File: config.mk
export PLATFORM = ihp-sg13g2
export DESIGN_NAME = ik_arbiter
export DESIGN_NICKNAME = d
export VERILOG_FILES = /design/src/rtl/ik_arbiter.sv
export SDC_FILE = /design/constraint.sdc
export NUM_CORES = 1
export LEC_CHECK = 0
export ABC_AREA = 1
export BUFFER_PORTS_ARGS = -buffer_cell sg13g2_buf_2
export CORE_MARGIN = 20
export CORE_UTILIZATION = 44
export CTS_CLUSTER_DIAMETER = 150
export DETAILED_ROUTE_END_ITERATION = 6
export PLACE_DENSITY = 0.81
export RECOVER_POWER = 25
export SKIP_LAST_GASP = 1
export SYNTH_ARGS = -nofsm -noshare
export SYNTH_HDL_FRONTEND = slang
export SYNTH_SLANG_ARGS = --single-unit
File: constraint.sdc
create_clock -name clk -period 1.15 [get_ports clk]
set_input_delay 0.115 -clock clk [delete_from_list [all_inputs] [get_ports clk]]
set_output_delay 0.115 -clock clk [all_outputs]
set_load 0.05 [all_outputs]
File: src/rtl/ik_arbiter.sv
// ik_arbiter: round-robin sharing of one inverse-kinematics solver between two
// requesters. Holds the granted point on the solver inputs, ignores the solver's
// stale valid during a settle window, waits for a fresh result (with timeout)
// and returns the angles tagged with the requester id.
`timescale 1ns/1ps
module ik_arbiter #(
  parameter int SETTLE_CYC  = 2,
  parameter int TIMEOUT_CYC = 200000,
  parameter int CNT_W       = 18
) (
  input  logic        clk,
  input  logic        rst_n,
  input  logic        req0_valid,
  input  logic [31:0] req0_x,
  input  logic [31:0] req0_y,
  output logic        req0_ready,
  input  logic        req1_valid,
  input  logic [31:0] req1_x,
  input  logic [31:0] req1_y,
  output logic        req1_ready,
  output logic [31:0] ik_x,
  output logic [31:0] ik_y,
  input  logic        ik_valid,
  input  logic [31:0] ik_xita1,
  input  logic [31:0] ik_xita2,
  output logic        rsp_valid,
  input  logic        rsp_ready,
  output logic        rsp_id,
  output logic [31:0] rsp_xita1,
  output logic [31:0] rsp_xita2,
  output logic        rsp_timeout,
  output logic        busy
);

  typedef enum logic [1:0] {
    S_IDLE   = 2'd0,
    S_SETTLE = 2'd1,
    S_WAIT   = 2'd2,
    S_RESP   = 2'd3
  } state_t;

  localparam logic [CNT_W-1:0] SETTLE_LAST  = CNT_W'(SETTLE_CYC - 1);
  localparam logic [CNT_W-1:0] TIMEOUT_LAST = CNT_W'(TIMEOUT_CYC - 1);

  state_t           state_q;
  logic [CNT_W-1:0] cnt_q;
  logic [CNT_W-1:0] cnt_d;
  logic             last_grant_q;
  logic [31:0]      ik_x_q;
  logic [31:0]      ik_y_q;
  logic             rsp_valid_q;
  logic             rsp_id_q;
  logic [31:0]      rsp_xita1_q;
  logic [31:0]      rsp_xita2_q;
  logic             rsp_timeout_q;
  logic             gnt0;
  logic             gnt1;

  assign cnt_d = cnt_q + CNT_W'(1);

  // Grant decision: sole valid requester wins, a tie goes to the one not served last.
  always_comb begin
    gnt0 = 1'b0;
    gnt1 = 1'b0;
    if (state_q == S_IDLE) begin
      if (req0_valid && req1_valid) begin
        gnt0 = last_grant_q;
        gnt1 = ~last_grant_q;
      end else begin
        gnt0 = req0_valid;
        gnt1 = req1_valid;
      end
    end
  end

  // Job sequencer: accept, settle, wait for fresh result or timeout, hold response.
  always_ff @(posedge clk) begin
    if (!rst_n) begin
      state_q       <= S_IDLE;
      cnt_q         <= '0;
      last_grant_q  <= 1'b1;
      ik_x_q        <= '0;
      ik_y_q        <= '0;
      rsp_valid_q   <= 1'b0;
      rsp_id_q      <= 1'b0;
      rsp_xita1_q   <= '0;
      rsp_xita2_q   <= '0;
      rsp_timeout_q <= 1'b0;
    end else begin
      case (state_q)
        S_IDLE: begin
          if (gnt0 || gnt1) begin
            ik_x_q       <= gnt1 ? req1_x : req0_x;
            ik_y_q       <= gnt1 ? req1_y : req0_y;
            rsp_id_q     <= gnt1;
            last_grant_q <= gnt1;
            cnt_q        <= '0;
            state_q      <= S_SETTLE;
          end
        end
        S_SETTLE: begin
          // The solver still shows the previous point's valid here; ignore it.
          if (cnt_q == SETTLE_LAST) begin
            cnt_q   <= '0;
            state_q <= S_WAIT;
          end else begin
            cnt_q <= cnt_d;
          end
        end
        S_WAIT: begin
          // A result on the last allowed cycle still beats the timeout.
          if (ik_valid) begin
            rsp_xita1_q   <= ik_xita1;
            rsp_xita2_q   <= ik_xita2;
            rsp_timeout_q <= 1'b0;
            rsp_valid_q   <= 1'b1;
            state_q       <= S_RESP;
          end else if (cnt_q == TIMEOUT_LAST) begin
            rsp_xita1_q   <= '0;
            rsp_xita2_q   <= '0;
            rsp_timeout_q <= 1'b1;
            rsp_valid_q   <= 1'b1;
            state_q       <= S_RESP;
          end else begin
            cnt_q <= cnt_d;
          end
        end
        S_RESP: begin
          if (rsp_ready) begin
            rsp_valid_q <= 1'b0;
            state_q     <= S_IDLE;
          end
        end
        default: state_q <= S_IDLE;
      endcase
    end
  end

  assign req0_ready  = gnt0;
  assign req1_ready  = gnt1;
  assign ik_x        = ik_x_q;
  assign ik_y        = ik_y_q;
  assign rsp_valid   = rsp_valid_q;
  assign rsp_id      = rsp_id_q;
  assign rsp_xita1   = rsp_xita1_q;
  assign rsp_xita2   = rsp_xita2_q;
  assign rsp_timeout = rsp_timeout_q;
  assign busy        = (state_q != S_IDLE);

endmodule

After elaboration in Yosys (flattened, before gate mapping)
Index checks and enable logic that the tools add are counted.
{ "word_totals": {"reg_bits": 152, "in_bits": 198, "out_inout_bits": 134, "word_cells": 60} }
{ "classes": {"add_sub_neg": 1, "n_eq_ne": 11, "mux": 25, "bitwise": 1, "reduce_logical": 12} }
{ "op_table": {"columns": ["operator", "count"], "rows": [
  ["$mux W32", 5],
  ["$mux W18", 4],
  ["$pmux W18 S3", 1],
  ["$add A18 B1 Y18 const B", 1],
  ["$eq A18 B1 Y1 const B", 1],
  ["$eq A18 B18 Y1 const B", 1],
  ["$mux W2", 5],
  ["$mux W1", 8],
  ["$ne A2 B2 Y1 const B", 4],
  ["$pmux W2 S4", 1],
  ["$reduce_and A4 Y1", 2],
  ["$reduce_bool A2 Y1", 3],
  ["$eq A2 B2 Y1 const B", 2],
  ["$reduce_and A2 Y1", 2],
  ["$ne A3 B3 Y1 const B", 1],
  ["$reduce_and A3 Y1", 1],
  ["$reduce_bool A3 Y1", 1],
  ["$eq A2 B1 Y1 const B", 1],
  ["$logic_not A2 Y1", 1],
  ["$ne A2 B1 Y1 const B", 1],
  ["$pmux W1 S2", 1],
  ["$logic_and A1 B1 Y1", 1],
  ["$logic_or A1 B1 Y1", 1],
  ["$not A1 Y1", 1]
]} }

Depth between registers and ports, before layout
Gate-level depths: netlist of run 1.
{ "logic_depth": {"word_depth": 6, "depth_mapped": 13} }

Least setup slack after synthesis of run 1
OpenSTA, ideal clock, no wires.
{ "synth_timing": {"path_kind": "reg2reg", "start": "register state_q[1]", "end": "register ik_x_q[14] (netlist: ik_x[14])", "arrival_ns": 1.188, "required_ns": 1.024, "slack_ns": -0.165, "path_stages_with_launch": 10, "n_path_buf": 2, "period_less_slack_ns": 1.315, "path_cell_list": "dfrbpq_1 nor2_2 inv_1 nor2b_1 nand2_1 buf_1 buf_1 inv_1 a22oi_1 a21oi_1"} }
{ "synth_via": {"elab_chain_len": 4, "word_cells_on_any_way": 6, "cone_classes": "mux: 3; reduce/logical: 3"} }
{ "synth_rtl": {"columns": ["item", "line", "source"], "rows": [
  ["start: declaration", "45", "state_t state_q;"],
  ["start signal: assignment", "79", "state_q <= S_IDLE;"],
  ["start signal: assignment", "98", "state_q <= S_SETTLE;"],
  ["start signal: assignment", "105", "state_q <= S_WAIT;"],
  ["$logic_not A2 Y1 *", "65", "if (state_q == S_IDLE) begin"],
  ["$mux W1 *", "65", null],
  ["net req1_ready", "20", "output logic req1_ready,"],
  ["$logic_or A1 B1 Y1", "92", "if (gnt0 || gnt1) begin"],
  ["$reduce_and A2 Y1 (no source line)", null, null],
  ["end signal: assignment", "93", "ik_x_q <= gnt1 ? req1_x : req0_x;"],
  ["end: declaration", "49", "logic [31:0] ik_x_q;"]
]} }
Mark *: on every way through the listed nets, which the timed path passes. The rest lies on a longest branch.
A chain may end at the register's enable or synchronous reset.

Worst setup path in the final report of run 1
{ "layout_timing": {"start": "register cnt_q[15]", "end": "register rsp_xita1_q[7] (netlist: rsp_xita1[7])"} }
{ "layout_via": {"elab_chain_len": 3} }
{ "layout_rtl": {"columns": ["item", "line", "source"], "rows": [
  ["start: declaration", "46", "logic [CNT_W-1:0] cnt_q;"],
  ["start signal: assignment", "107", "cnt_q <= cnt_d;"],
  ["start signal: assignment", "125", "cnt_q <= cnt_d;"],
  ["$eq A18 B18 Y1", "118", "end else if (cnt_q == TIMEOUT_LAST) begin"],
  ["$reduce_bool A2 Y1 (no source line)", null, null],
  ["$reduce_and A2 Y1 (no source line)", null, null],
  ["end signal: assignment", "113", "rsp_xita1_q <= ik_xita1;"],
  ["end: declaration", "53", "logic [31:0] rsp_xita1_q;"]
]} }
No other way between the ends.

==> results of run 1 <==
-- sequential cells by signal, indices dropped and copies added (netlist names) --
signal	cells
rsp_xita2	32
ik_x	32
rsp_valid	1
rsp_xita1	32
rsp_timeout	1
rsp_id	1
cnt_q	18
last_grant_q	1
state_q	2
ik_y	32
-- synthesized netlist by cell type --
library cell / n
dfrbpq_1: 152
o21ai_1: 136
nor2_1: 91
a21oi_1: 74
a22oi_1: 65
nand2b_1: 65
buf_1: 45
inv_1: 25
nand2_1: 21
buf_2: 13
nor3_1: 12
nand2_2: 10
nand3_1: 5
nor2b_1: 5
and2_1: 4
nand4_1: 4
nor3_2: 4
nor4_1: 4
nor2_2: 3
inv_2: 2
nor2b_2: 2
a221oi_1: 1
and3_1: 1
buf_4: 1
nand2b_2: 1
tiehi: 1
-- area by class of cell --
class / count / area, um2 / share of cell area, %
clock buffer: 49 / 1504 / 6.364
sequential: 152 / 7464 / 31.58
multi-input combinational: 508 / 4835 / 20.46
clock inverter: 8 / 43.55 / 0.1842
timing repair buffer: 668 / 8502 / 35.97
tie: 152 / 1103 / 4.667
inverter: 27 / 183.3 / 0.7753
-- power by group through the flow --
stage               sequential, mW  combinational, mW  clock (mW)
floorplan                     10.8               2.11           0
global placement              9.12               6.28           0
detailed placement            9.16               6.37           0
CTS                           9.11               7.73        6.00
global route                  9.23               9.42        6.38
finish                        9.18               9.00        6.14
-- worst max-delay path by stage --
| stage | from | end | cells after the start |
|---|---|---|---|
| global placement | cnt_q[7]$_SDFFE_PN0P_ | cnt_q[5]$_SDFFE_PN0P_ | 12 |
| CTS | state_q[0]$_SDFFE_PN0P_ | req1_ready | 10 |
| detailed placement | cnt_q[1]$_SDFFE_PN0P_ | cnt_q[15]$_SDFFE_PN0P_ | 11 |
| floorplan | state_q[1]$_SDFFE_PN0P_ | cnt_q[17]$_SDFFE_PN0P_ | 11 |
| finish | cnt_q[15]$_SDFFE_PN0P_ | rsp_xita1[7]$_SDFFE_PN0P_ | 11 |
| global route | cnt_q[12]$_SDFFE_PN0P_ | rsp_xita1[7]$_SDFFE_PN0P_ | 11 |
-- worst max-delay path, stage by stage, from the launching register on --
cell and delay (ns):
dfrbpq_2 0.19, nor2_2 0.07, nand3_1 0.18, nor2_2 0.13, nand2_2 0.07, nand2_2 0.05, nand2_2 0.08, buf_8 0.11
buf_16 0.08, buf_16 0.08, a22oi_1 0.16, nor2_1 0.10
-- timing repair --
| action | in CTS | in global routing |
|---|---|---|
| setup buffers | 56 | 27 |
| hold buffers | 122 | 1 |
| pin swaps | 46 | 75 |
| cloned | 0 | 0 |
| setup endpoints to repair | 128 | 155 |
| gates resized for setup | 115 | 107 |
| hold endpoints to repair | 113 | 1 |
-- metal layers --
metal / vias to the layer above / global-route usage, % / routed length, um
Metal1: 4215 / - / -
Metal2: 4542 / 36.02 / 25360
Metal3: 768 / 21.31 / 21750
Metal4: 34 / 1.758 / 6333
Metal5: - / 0 / 221
-- cell families after synthesis --
kind of cell / count (synthesis)
AOI/OAI and AO/OA: 276
other: 1
buffers and inverters: 86
and+or+nand+nor: 232
DFF: 152
==> results.py, run 1 <==
metrics = {
    "power": {
        "power_mw": 24.31,
        "irDropWorstVdd_uv": 16020,
        "p_sw_share_pct": 31.22,
        "power.net_switching_mw": 7.591,
        "power.density_mw_per_mm2": 1029,
        "leakage_nw": 581.7,
        "internal-power_mw": 16.72,
        "power_frac_comb_pct": 37.0,
        "p_clk_share_pct": 25.2,
        "p_seq_share_pct": 37.8,
    },
    "logic_synthesis": {
        "synthXorXnorAreaFrac_pct": 0,
        "synth.area.top_cells": "dfrbpq_1, o21ai_1, a22oi_1, a21oi_1, nor2_1",
        "syn_area_mm2": 0.01268,
        "ys_types": 26,
        "synth-compound-area-share_pct": 20.71,
        "synth_comb_area_leader": "compound AO/OA/AOI/OAI gates",
        "synth_top_area_share_pct": 58.76,
        "synth_mux_area_share_pct": 0,
        "ys.warnings.count": 1,
        "synth_area_per_cell_um2": 16.97,
        "postSynthCellCount": 747,
        "yosysTopAreaCell": "dfrbpq_1",
        "synth.ff_latch_count": 152,
        "seq_area_frac_synth_pct": 58.76,
        "yosys.area_share.simple_pct": 15.66,
    },
    "sta": {
        "fin_ws_ns": -0.2943,
        "fin_skew_ns": 0.01232,
        "fin_hold_ws_ns": 0.01899,
        "final.min_clock_period_ns": 1.444,
        "slew_violations": 0,
        "fmax_ghz": 0.6924,
        "relSlewSlack_pct": 89.15,
        "tightest_slew_ns": 0.2720,
        "setup_tns_ns": -19.20,
        "final-hold-violation-count": 0,
        "finalSetupViolCount": 147,
        "period_share_pct": 125.6,
        "drv_fanout": 1,
        "rsz0062_at_grt": "yes",
    },
    "clock_network": {
        "clock_latency_ns": 0.37,
        "path_clk_slew_ns": 0.03,
        "root_buffer": "buf_8",
        "cts_tree": "built",
        "cts_buffers": 49,
        "htree_levels": 5,
        "cts_sinks": 152,
        "clockBufferDepth": 3,
    },
    "critical_path": {
        "worstSetupEndpointType": "flop",
        "rr_startpoint": "cnt_q[15]$_SDFFE_PN0P_",
        "required_ns": 1.38,
        "critPathMaxFanout": 8,
        "worst_r2r_path_depth": 11,
        "r2r-end": "rsp_xita1[7]$_SDFFE_PN0P_",
        "ff2ff_setup_slack_ns": -0.29,
        "path_class": "flop to flop",
        "worstPathArrival_ns": 1.68,
        "worstSetupStartpointType": "flop",
    },
    "hold_path": {
        "min_to": "ik_x[25]$_SDFFE_PN0P_",
        "min_path_cells": 4,
        "worstHoldPathType": "input port to flop",
        "min-delay-start": "req0_x[25]",
    },
    "detailed_routing": {
        "wire_per_inst_um": 34.31,
        "ant_nets": 0,
        "viasPerCell": 6.112,
        "drt_first_pass_iters": 5,
        "first_iter_violations": 787,
        "totalWireLength_mm": 53.67,
        "drc_errors": 0,
        "dr_total_vias": 9559,
    },
    "placed_design": {
        "dp_slack_ns": -0.1200,
        "dp_cells": 1321,
        "dp_hpwl_mm": 28.43,
        "io_buffers": 331,
        "place_area_mm2": 0.01781,
        "place.gp.congestion": 0.6612,
    },
    "floorplanning": {
        "nWellTaps": 0,
        "die-area_mm2": 0.04399,
        "num_rows": 44,
        "core-area_mm2": 0.02818,
        "die_x_um": 209.7,
        "initial_utilization_pct": 44.98,
        "io_pins": 332,
        "die-height_um": 209.7,
    },
    "finish": {
        "layout_common_cells": "buf_2, tiehi, buf_1, dfrbpq_1, o21ai_1",
        "drive_above_1_share_pct": 34.02,
        "fin_area_mm2": 0.02364,
        "nNetsFinal": 1756,
        "final_common_cell": "buf_2",
        "fin_cells": 1564,
        "final_util_pct": 83.87,
        "fillers": 806,
        "diodes": 0,
        "area_growth_pct": 86.47,
    },
    "run": {
        "drv_cap": 0,
    },
    "global_routing": {
        "antenna_found_initial": 0,
        "grt_max_degree": 17,
        "grt_pass1_vias": 8879,
        "gr-usage-all-layers_pct": 14.30,
        "grt_pass1_wl_mm": 70.60,
        "grt_overflow": 0,
    },
    "outcome": {
        "violations": "max-fanout violations, negative setup slack",
        "status": "finished with violations",
    },
}
No activity file was read; power rests on OpenSTA's default activity.
==> run 2: changes to the inputs <==
Settings changed: CORE_UTILIZATION 44 to 49, PLACE_DENSITY 0.81 to 0.85.
Clock period 1.15 ns to 1.5 ns, I/O delays scaled along.
==> run 2 against run 1 <==
Effect of this change: the run ends with max-fanout violations unresolved; sequential power is 24% lower; sequential share of layout area is 5.8 points higher; non-clock buffer count is 158 lower; combinational power is 45% lower; register-to-register slack better by 0.34 ns; critical path type is now flop to output port.
==> results.py, run 2 (synthesis results as in run 1) <==
metrics = {
    "global_routing": {
        "grt_pass1_vias": 7934,
        "grt_overflow": 0,
        "grt_max_degree": 17,
        "grt_pass1_wl_mm": 61.00,
        "gr-usage-all-layers_pct": 13.80,
        "antenna_found_initial": 0,
    },
    "run": {
        "drv_cap": 0,
    },
    "critical_path": {
        "path_delay_family": "buffers and inverters",
        "cp_cell_sequence": "nor2_2 > inv_1 > nor2b_1 > nand2_2 > buf_4 > buf_2 > inv_2 > buf_8",
        "slowest_delay_ns": 0.20,
        "worstPathArrival_ns": 1.32,
        "critPathMaxFanout": 8,
        "crit_slowest_cell": "dfrbpq_1",
        "worstSetupEndpointType": "output port",
        "path_class": "flop to output port",
        "path_buf_inv": 5,
        "worstSetupStartpointType": "flop",
        "required_ns": 1.35,
    },
    "outcome": {
        "violations": "max-fanout violations",
        "status": "finished with violations",
    },
    "clock_network": {
        "clock_latency_ns": 0.38,
        "path_clk_slew_ns": 0.03,
        "cts_sinks": 152,
        "clockBufferDepth": 3,
        "root_buffer": "buf_8",
        "cts_tree": "built",
        "htree_levels": 5,
        "cts_buffers": 49,
    },
    "detailed_routing": {
        "wire_per_inst_um": 30.46,
        "dr_wl_metal4_mm": 3.829,
        "dr_total_vias": 8023,
        "drt_first_pass_iters": 5,
        "totalWireLength_mm": 42.83,
        "ant_nets": 0,
        "wl_metal2_mm": 20.63,
        "viasPerCell": 5.706,
        "wl_metal3_mm": 18.28,
        "drc_errors": 0,
        "first_iter_violations": 642,
    },
    "floorplanning": {
        "initial_utilization_pct": 51.02,
        "nWellTaps": 0,
        "die-area_mm2": 0.04033,
        "num_rows": 41,
        "io_pins": 332,
        "core-area_mm2": 0.02485,
        "die_x_um": 200.8,
        "die-height_um": 200.8,
    },
    "sta": {
        "fin_skew_ns": 0.01712,
        "setup_tns_ns": 0,
        "fmax_ghz": 0.6786,
        "drv_fanout": 1,
        "period_share_pct": 98.24,
        "finalSetupViolCount": 0,
        "relSlewSlack_pct": 89.63,
        "tightest_slew_ns": 0.2601,
        "rsz0062_at_grt": "yes",
        "final-hold-violation-count": 0,
        "final.min_clock_period_ns": 1.474,
        "slew_violations": 0,
        "fin_hold_ws_ns": 0.01036,
    },
    "finish": {
        "final_common_cell": "buf_2",
        "fillers": 939,
        "fin_cells": 1406,
        "nNetsFinal": 1598,
        "area_growth_pct": 57.17,
        "drive_above_1_share_pct": 26.96,
        "layout_common_cells": "buf_2, tiehi, dfrbpq_1, buf_1, o21ai_1",
        "diodes": 0,
    },
    "power": {
        "power_mw": 16.65,
        "leakage_nw": 489.2,
        "power.density_mw_per_mm2": 835.9,
        "irDropWorstVdd_uv": 13390,
    },
    "placed_design": {
        "dp_cells": 1276,
        "place.gp.congestion": 0.6398,
        "io_buffers": 331,
        "dp_hpwl_mm": 28.22,
    },
    "hold_path": {
        "worstHoldPathType": "input port to flop",
    },
}
-- run 2: changes by cell type in the layout (fill, tap and decap cells not counted), sizes merged --
cell	previous run	this run
buf	594	495
dlygate4sd3	123	64
-- run 2: area by class of cell --
class / instances / area (um2) / share of cell area, %
repair buffers: 510 / 5049 / 25.35
clock inverters: 8 / 43.55 / 0.2186
clock buffers: 49 / 1504 / 7.550
flip-flops and latches: 152 / 7448 / 37.39
multi-input cells: 508 / 4619 / 23.19
inverters: 27 / 154.2 / 0.7741
tie cells: 152 / 1103 / 5.537
-- run 2: repair_timing --
item | CTS | global route
pin swaps | 0 | 4
hold endpoints to repair | 65 | 1
setup buffers | 0 | 9
resized for setup | 4 | 14
hold buffers | 63 | 1
setup endpoints to repair | 20 | 66
-- run 2: worst reg2reg max path, stage delays in order (launching register included) --
cell and delay, ns:
dfrbpq_1 0.22, nor2_1 0.15, nand3_1 0.12, nor2_1 0.08, nand2_1 0.08, nand2_2 0.05
nand2_2 0.10, buf_4 0.12, buf_2 0.09, buf_2 0.12, a22oi_1 0.14, nor2_1 0.06
-- run 2: routing by layer --
| layer | track usage (%) | vias up | share of wire, % |
|---|---|---|---|
| Metal1 | - | 3882 | - |
| Metal2 | 33.90 | 3662 | 48 |
| Metal3 | 20.60 | 461 | 43 |
| Metal4 | 2.371 | 18 | 8.9 |
| Metal5 | 0.04395 | - | 0.20 |
-- run 2: power breakdown --
| group | switching [mW] | internal [mW] | total (mW) |
|---|---|---|---|
| combinational | 3.35 | 1.62 | 4.97 |
| sequential | 0.328 | 6.68 | 7.00 |
| clock | 1.50 | 3.18 | 4.68 |
| total | 5.18 | 11.5 | 16.7 |
-- run 2: final timing paths --
check                                              start                          to  slack, ns  depth (start not counted)
worst max-delay path             state_q[0]$_SDFFE_PN0P_                  req1_ready       0.03                          8
worst min-delay path                         ik_xita1[1]   rsp_xita1[1]$_SDFFE_PN0P_       0.01                          3
worst min register to register  rsp_timeout$_SDFFE_PN0P_    rsp_timeout$_SDFFE_PN0P_       0.30                          2
worst max register to register     cnt_q[7]$_SDFFE_PN0P_  rsp_xita1[18]$_SDFFE_PN0P_       0.05                         11
-- run 2: metrics by stage --
step	area [um2]	utilization (%)	setup WS (ns)
2_1_floorplan	13770	-	0.1853
3_3_place_gp	17310	69.67	0.1204
3_5_place_dp	17320	69.72	-0.04960
6_report	19920	80.18	0.02640
4_1_cts	19910	80.14	-0.05921
5_1_grt	19920	80.18	-0.09547
==> run 3: changes to the inputs <==
Settings changed: ABC_AREA 1 to default, CORE_UTILIZATION 49 to 51, PLACE_DENSITY 0.85 to 0.86.
==> run 3 against run 2 <==
Effect of this change: the flow still finishes with violations (max-fanout violations); cell area grew 4.1%; clock-buffer cell count is the same; first-iteration DRC count decreased by 5.3%; sequential power fell by 15%; worst hold slack gained 0.024 ns; final cell count is 3.5% higher; sequential cell count unchanged; die area up 5.3%; global-route usage fell by 0.29 points; core utilization fell by 3.2 points; critical path type is now flop to flop; critical endpoint is now rsp_xita2[19]$_SDFFE_PN0P_; largest power group unchanged.
==> results.py, run 3 <==
metrics = {
    "outcome": {
        "status": "finished with violations",
        "violations": "max-fanout violations",
    },
    "finish": {
        "nNetsFinal": 1647,
        "layout_common_cells": "buf_2, tiehi, dfrbpq_1, nor2_1, buf_1",
        "final_util_pct": 77.02,
        "fin_area_mm2": 0.02073,
        "fillers": 1073,
        "final_common_cell": "buf_2",
        "diodes": 0,
        "area_growth_pct": 47.41,
        "drive_above_1_share_pct": 24.60,
    },
    "hold_path": {
        "min_to": "ik_x[14]$_SDFFE_PN0P_",
        "worstHoldPathType": "input port to flop",
        "min-delay-start": "req1_x[14]",
        "min_path_cells": 3,
    },
    "sta": {
        "final.min_clock_period_ns": 1.425,
        "setup_tns_ns": 0,
        "relSlewSlack_pct": 85.34,
        "finalSetupViolCount": 0,
        "fin_skew_ns": 0.005962,
        "slew_violations": 0,
        "fin_ws_ns": 0.07461,
        "tightest_slew_ns": 0.3675,
        "fmax_ghz": 0.7016,
        "rsz0062_at_grt": "no",
        "drv_fanout": 1,
        "period_share_pct": 95.03,
        "final-hold-violation-count": 0,
    },
    "critical_path": {
        "worstSetupEndpointType": "flop",
        "ff2ff_setup_slack_ns": 0.07,
        "rr_startpoint": "cnt_q[3]$_SDFFE_PN0P_",
        "r2r-end": "rsp_xita2[19]$_SDFFE_PN0P_",
        "worst_r2r_path_depth": 7,
        "critPathMaxFanout": 8,
        "required_ns": 1.73,
        "path_class": "flop to flop",
        "worstPathArrival_ns": 1.65,
        "worstSetupStartpointType": "flop",
    },
    "logic_synthesis": {
        "synthTopCellsByCount": "dfrbpq_1, nor2_1, o21ai_1, a21oi_1, nand2_1",
        "synth_top_area_share_pct": 52.95,
        "synth.area.top_cells": "dfrbpq_1, mux2_1, nor2_1, o21ai_1, a21oi_1",
        "syn_area_mm2": 0.01406,
        "ys.warnings.count": 1,
        "ys_types": 37,
        "synth.ff_latch_count": 152,
        "seq_area_frac_synth_pct": 52.95,
        "postSynthCellCount": 816,
        "synth_area_per_cell_um2": 17.23,
        "yosysMostFrequentCell": "dfrbpq_1",
        "yosysTopAreaCell": "dfrbpq_1",
        "synth_flop_cell": "dfrbpq_1",
    },
    "clock_network": {
        "path_clk_slew_ns": 0.03,
        "clockBufferDepth": 3,
        "cts_sinks": 152,
        "cts_tree": "built",
        "htree_levels": 5,
        "clock_latency_ns": 0.37,
        "root_buffer": "buf_8",
        "cts_buffers": 49,
    },
    "floorplanning": {
        "nWellTaps": 0,
        "io_pins": 332,
        "initial_utilization_pct": 52.25,
        "die_x_um": 206.1,
        "die-area_mm2": 0.04246,
        "core-area_mm2": 0.02692,
        "die-height_um": 206.1,
        "num_rows": 43,
    },
    "placed_design": {
        "place.gp.congestion": 0.6096,
        "place_area_mm2": 0.01817,
        "io_buffers": 331,
        "dp_hpwl_mm": 29.70,
        "dp_slack_ns": 0.1418,
    },
    "global_routing": {
        "grt_max_degree": 17,
        "grt_overflow": 0,
        "antenna_found_initial": 0,
        "grt_pass1_wl_mm": 63.55,
        "gr-usage-all-layers_pct": 13.51,
        "grt_pass1_vias": 8296,
    },
    "detailed_routing": {
        "ant_nets": 0,
        "wire_per_inst_um": 30.02,
        "dr_total_vias": 8340,
        "first_iter_violations": 608,
        "drt_first_pass_iters": 4,
        "viasPerCell": 5.732,
        "drc_errors": 0,
        "totalWireLength_mm": 43.68,
    },
    "power": {
        "power.density_mw_per_mm2": 597.3,
        "power_mw": 12.38,
        "irDropWorstVdd_uv": 8157,
        "leakage_nw": 567.4,
    },
    "run": {
        "drv_cap": 0,
    },
}
## run 3: changes by cell type in the layout (fill, tap and decap cells not counted), moves of 6 or more
cell and delta:
and4_1 +6, buf_8 -6, mux2_1 +64, o21ai_1 -55
or3_1 +6, nand3_1 +9, nand2_1 +56, nor3_1 +54
nand2_2 -11, nor2_1 +51, nand2b_1 -62, inv_1 -14
a22oi_1 -63
## run 3: area by class of cell
type | count | area (um2) | area share, %
sequential | 152 | 7450 | 35.94
multi-input combinational | 580 | 5643 | 27.22
tie | 152 | 1103 | 5.321
clock inverter | 8 | 43.55 | 0.2100
clock buffer | 49 | 1504 | 7.255
timing repair buffer | 504 | 4932 | 23.79
inverter | 10 | 56.25 | 0.2713
## run 3: worst max-delay path: stages (launching register included)
cell and delay (ns):
dfrbpq_1 0.22, and4_1 0.24, and4_1 0.20, a21oi_2 0.13
buf_4 0.13, buf_2 0.12, o21ai_1 0.11, a21oi_1 0.13
## run 3: worst max-delay path by stage
stage,startpoint,to,cells past startpoint
after floorplan,state_q[1]$_SDFFE_PN0P_,ik_x[14]$_SDFFE_PN0P_,9
after global placement,cnt_q[3]$_SDFFE_PN0P_,rsp_xita2[22]$_SDFFE_PN0P_,7
after detailed placement,state_q[1]$_SDFFE_PN0P_,ik_x[21]$_SDFFE_PN0P_,7
after CTS,state_q[0]$_SDFFE_PN0P_,req1_ready,7
after global routing,state_q[0]$_SDFFE_PN0P_,req1_ready,7
final,cnt_q[3]$_SDFFE_PN0P_,rsp_xita2[19]$_SDFFE_PN0P_,7
## run 3: where the power goes
group | internal, mW | switching (mW)
logic | 0.690 | 1.13
registers | 5.83 | 0.0927
clock network | 3.18 | 1.47
## run 3: cells by family (layout without fill, tap and decap cells)
family          count (synthesis)  count (layout)  synth area share [%]
xor+xnor                        7               7                0.7225
other cells                     1             152               0.05161
compound gates                163             163                 10.64
mux                            64              64                 8.257
flops                         152             152                 52.95
simple gates                  346             346                 20.42
buf+inv                        83             571                 6.954
## run 3: what timing repair did
item | 4_1_cts | 5_1_grt
pin swaps | 2 | 1
hold buffers | 66 | 0
hold endpoints to repair | 67 | 0
setup buffers | 1 | 2
gates cloned | 0 | 0
setup endpoints to repair | 1 | 38
resized for setup | 3 | 7
## run 3: through the flow
step,hold slack [ns],cells
2_1_floorplan,0.2558,967
3_3_place_gp,0.2927,1329
3_5_place_dp,0.2994,1329
4_1_cts,0.01464,1453
5_1_grt,0.01603,1455
6_report,0.03412,1455
## run 3: routing by layer
| metal | up-vias | wire (um) | GRT usage [%] | part of all wire [%] |
|---|---|---|---|---|
| Metal3 | 400 | 16900 | 18.31 | 39 |
| Metal2 | 3918 | 23670 | 36.74 | 54 |
| Metal1 | 4015 | - | - | - |
| Metal4 | 7 | 3062 | 1.322 | 7.0 |
| Metal5 | - | 47 | 0 | 0.11 |
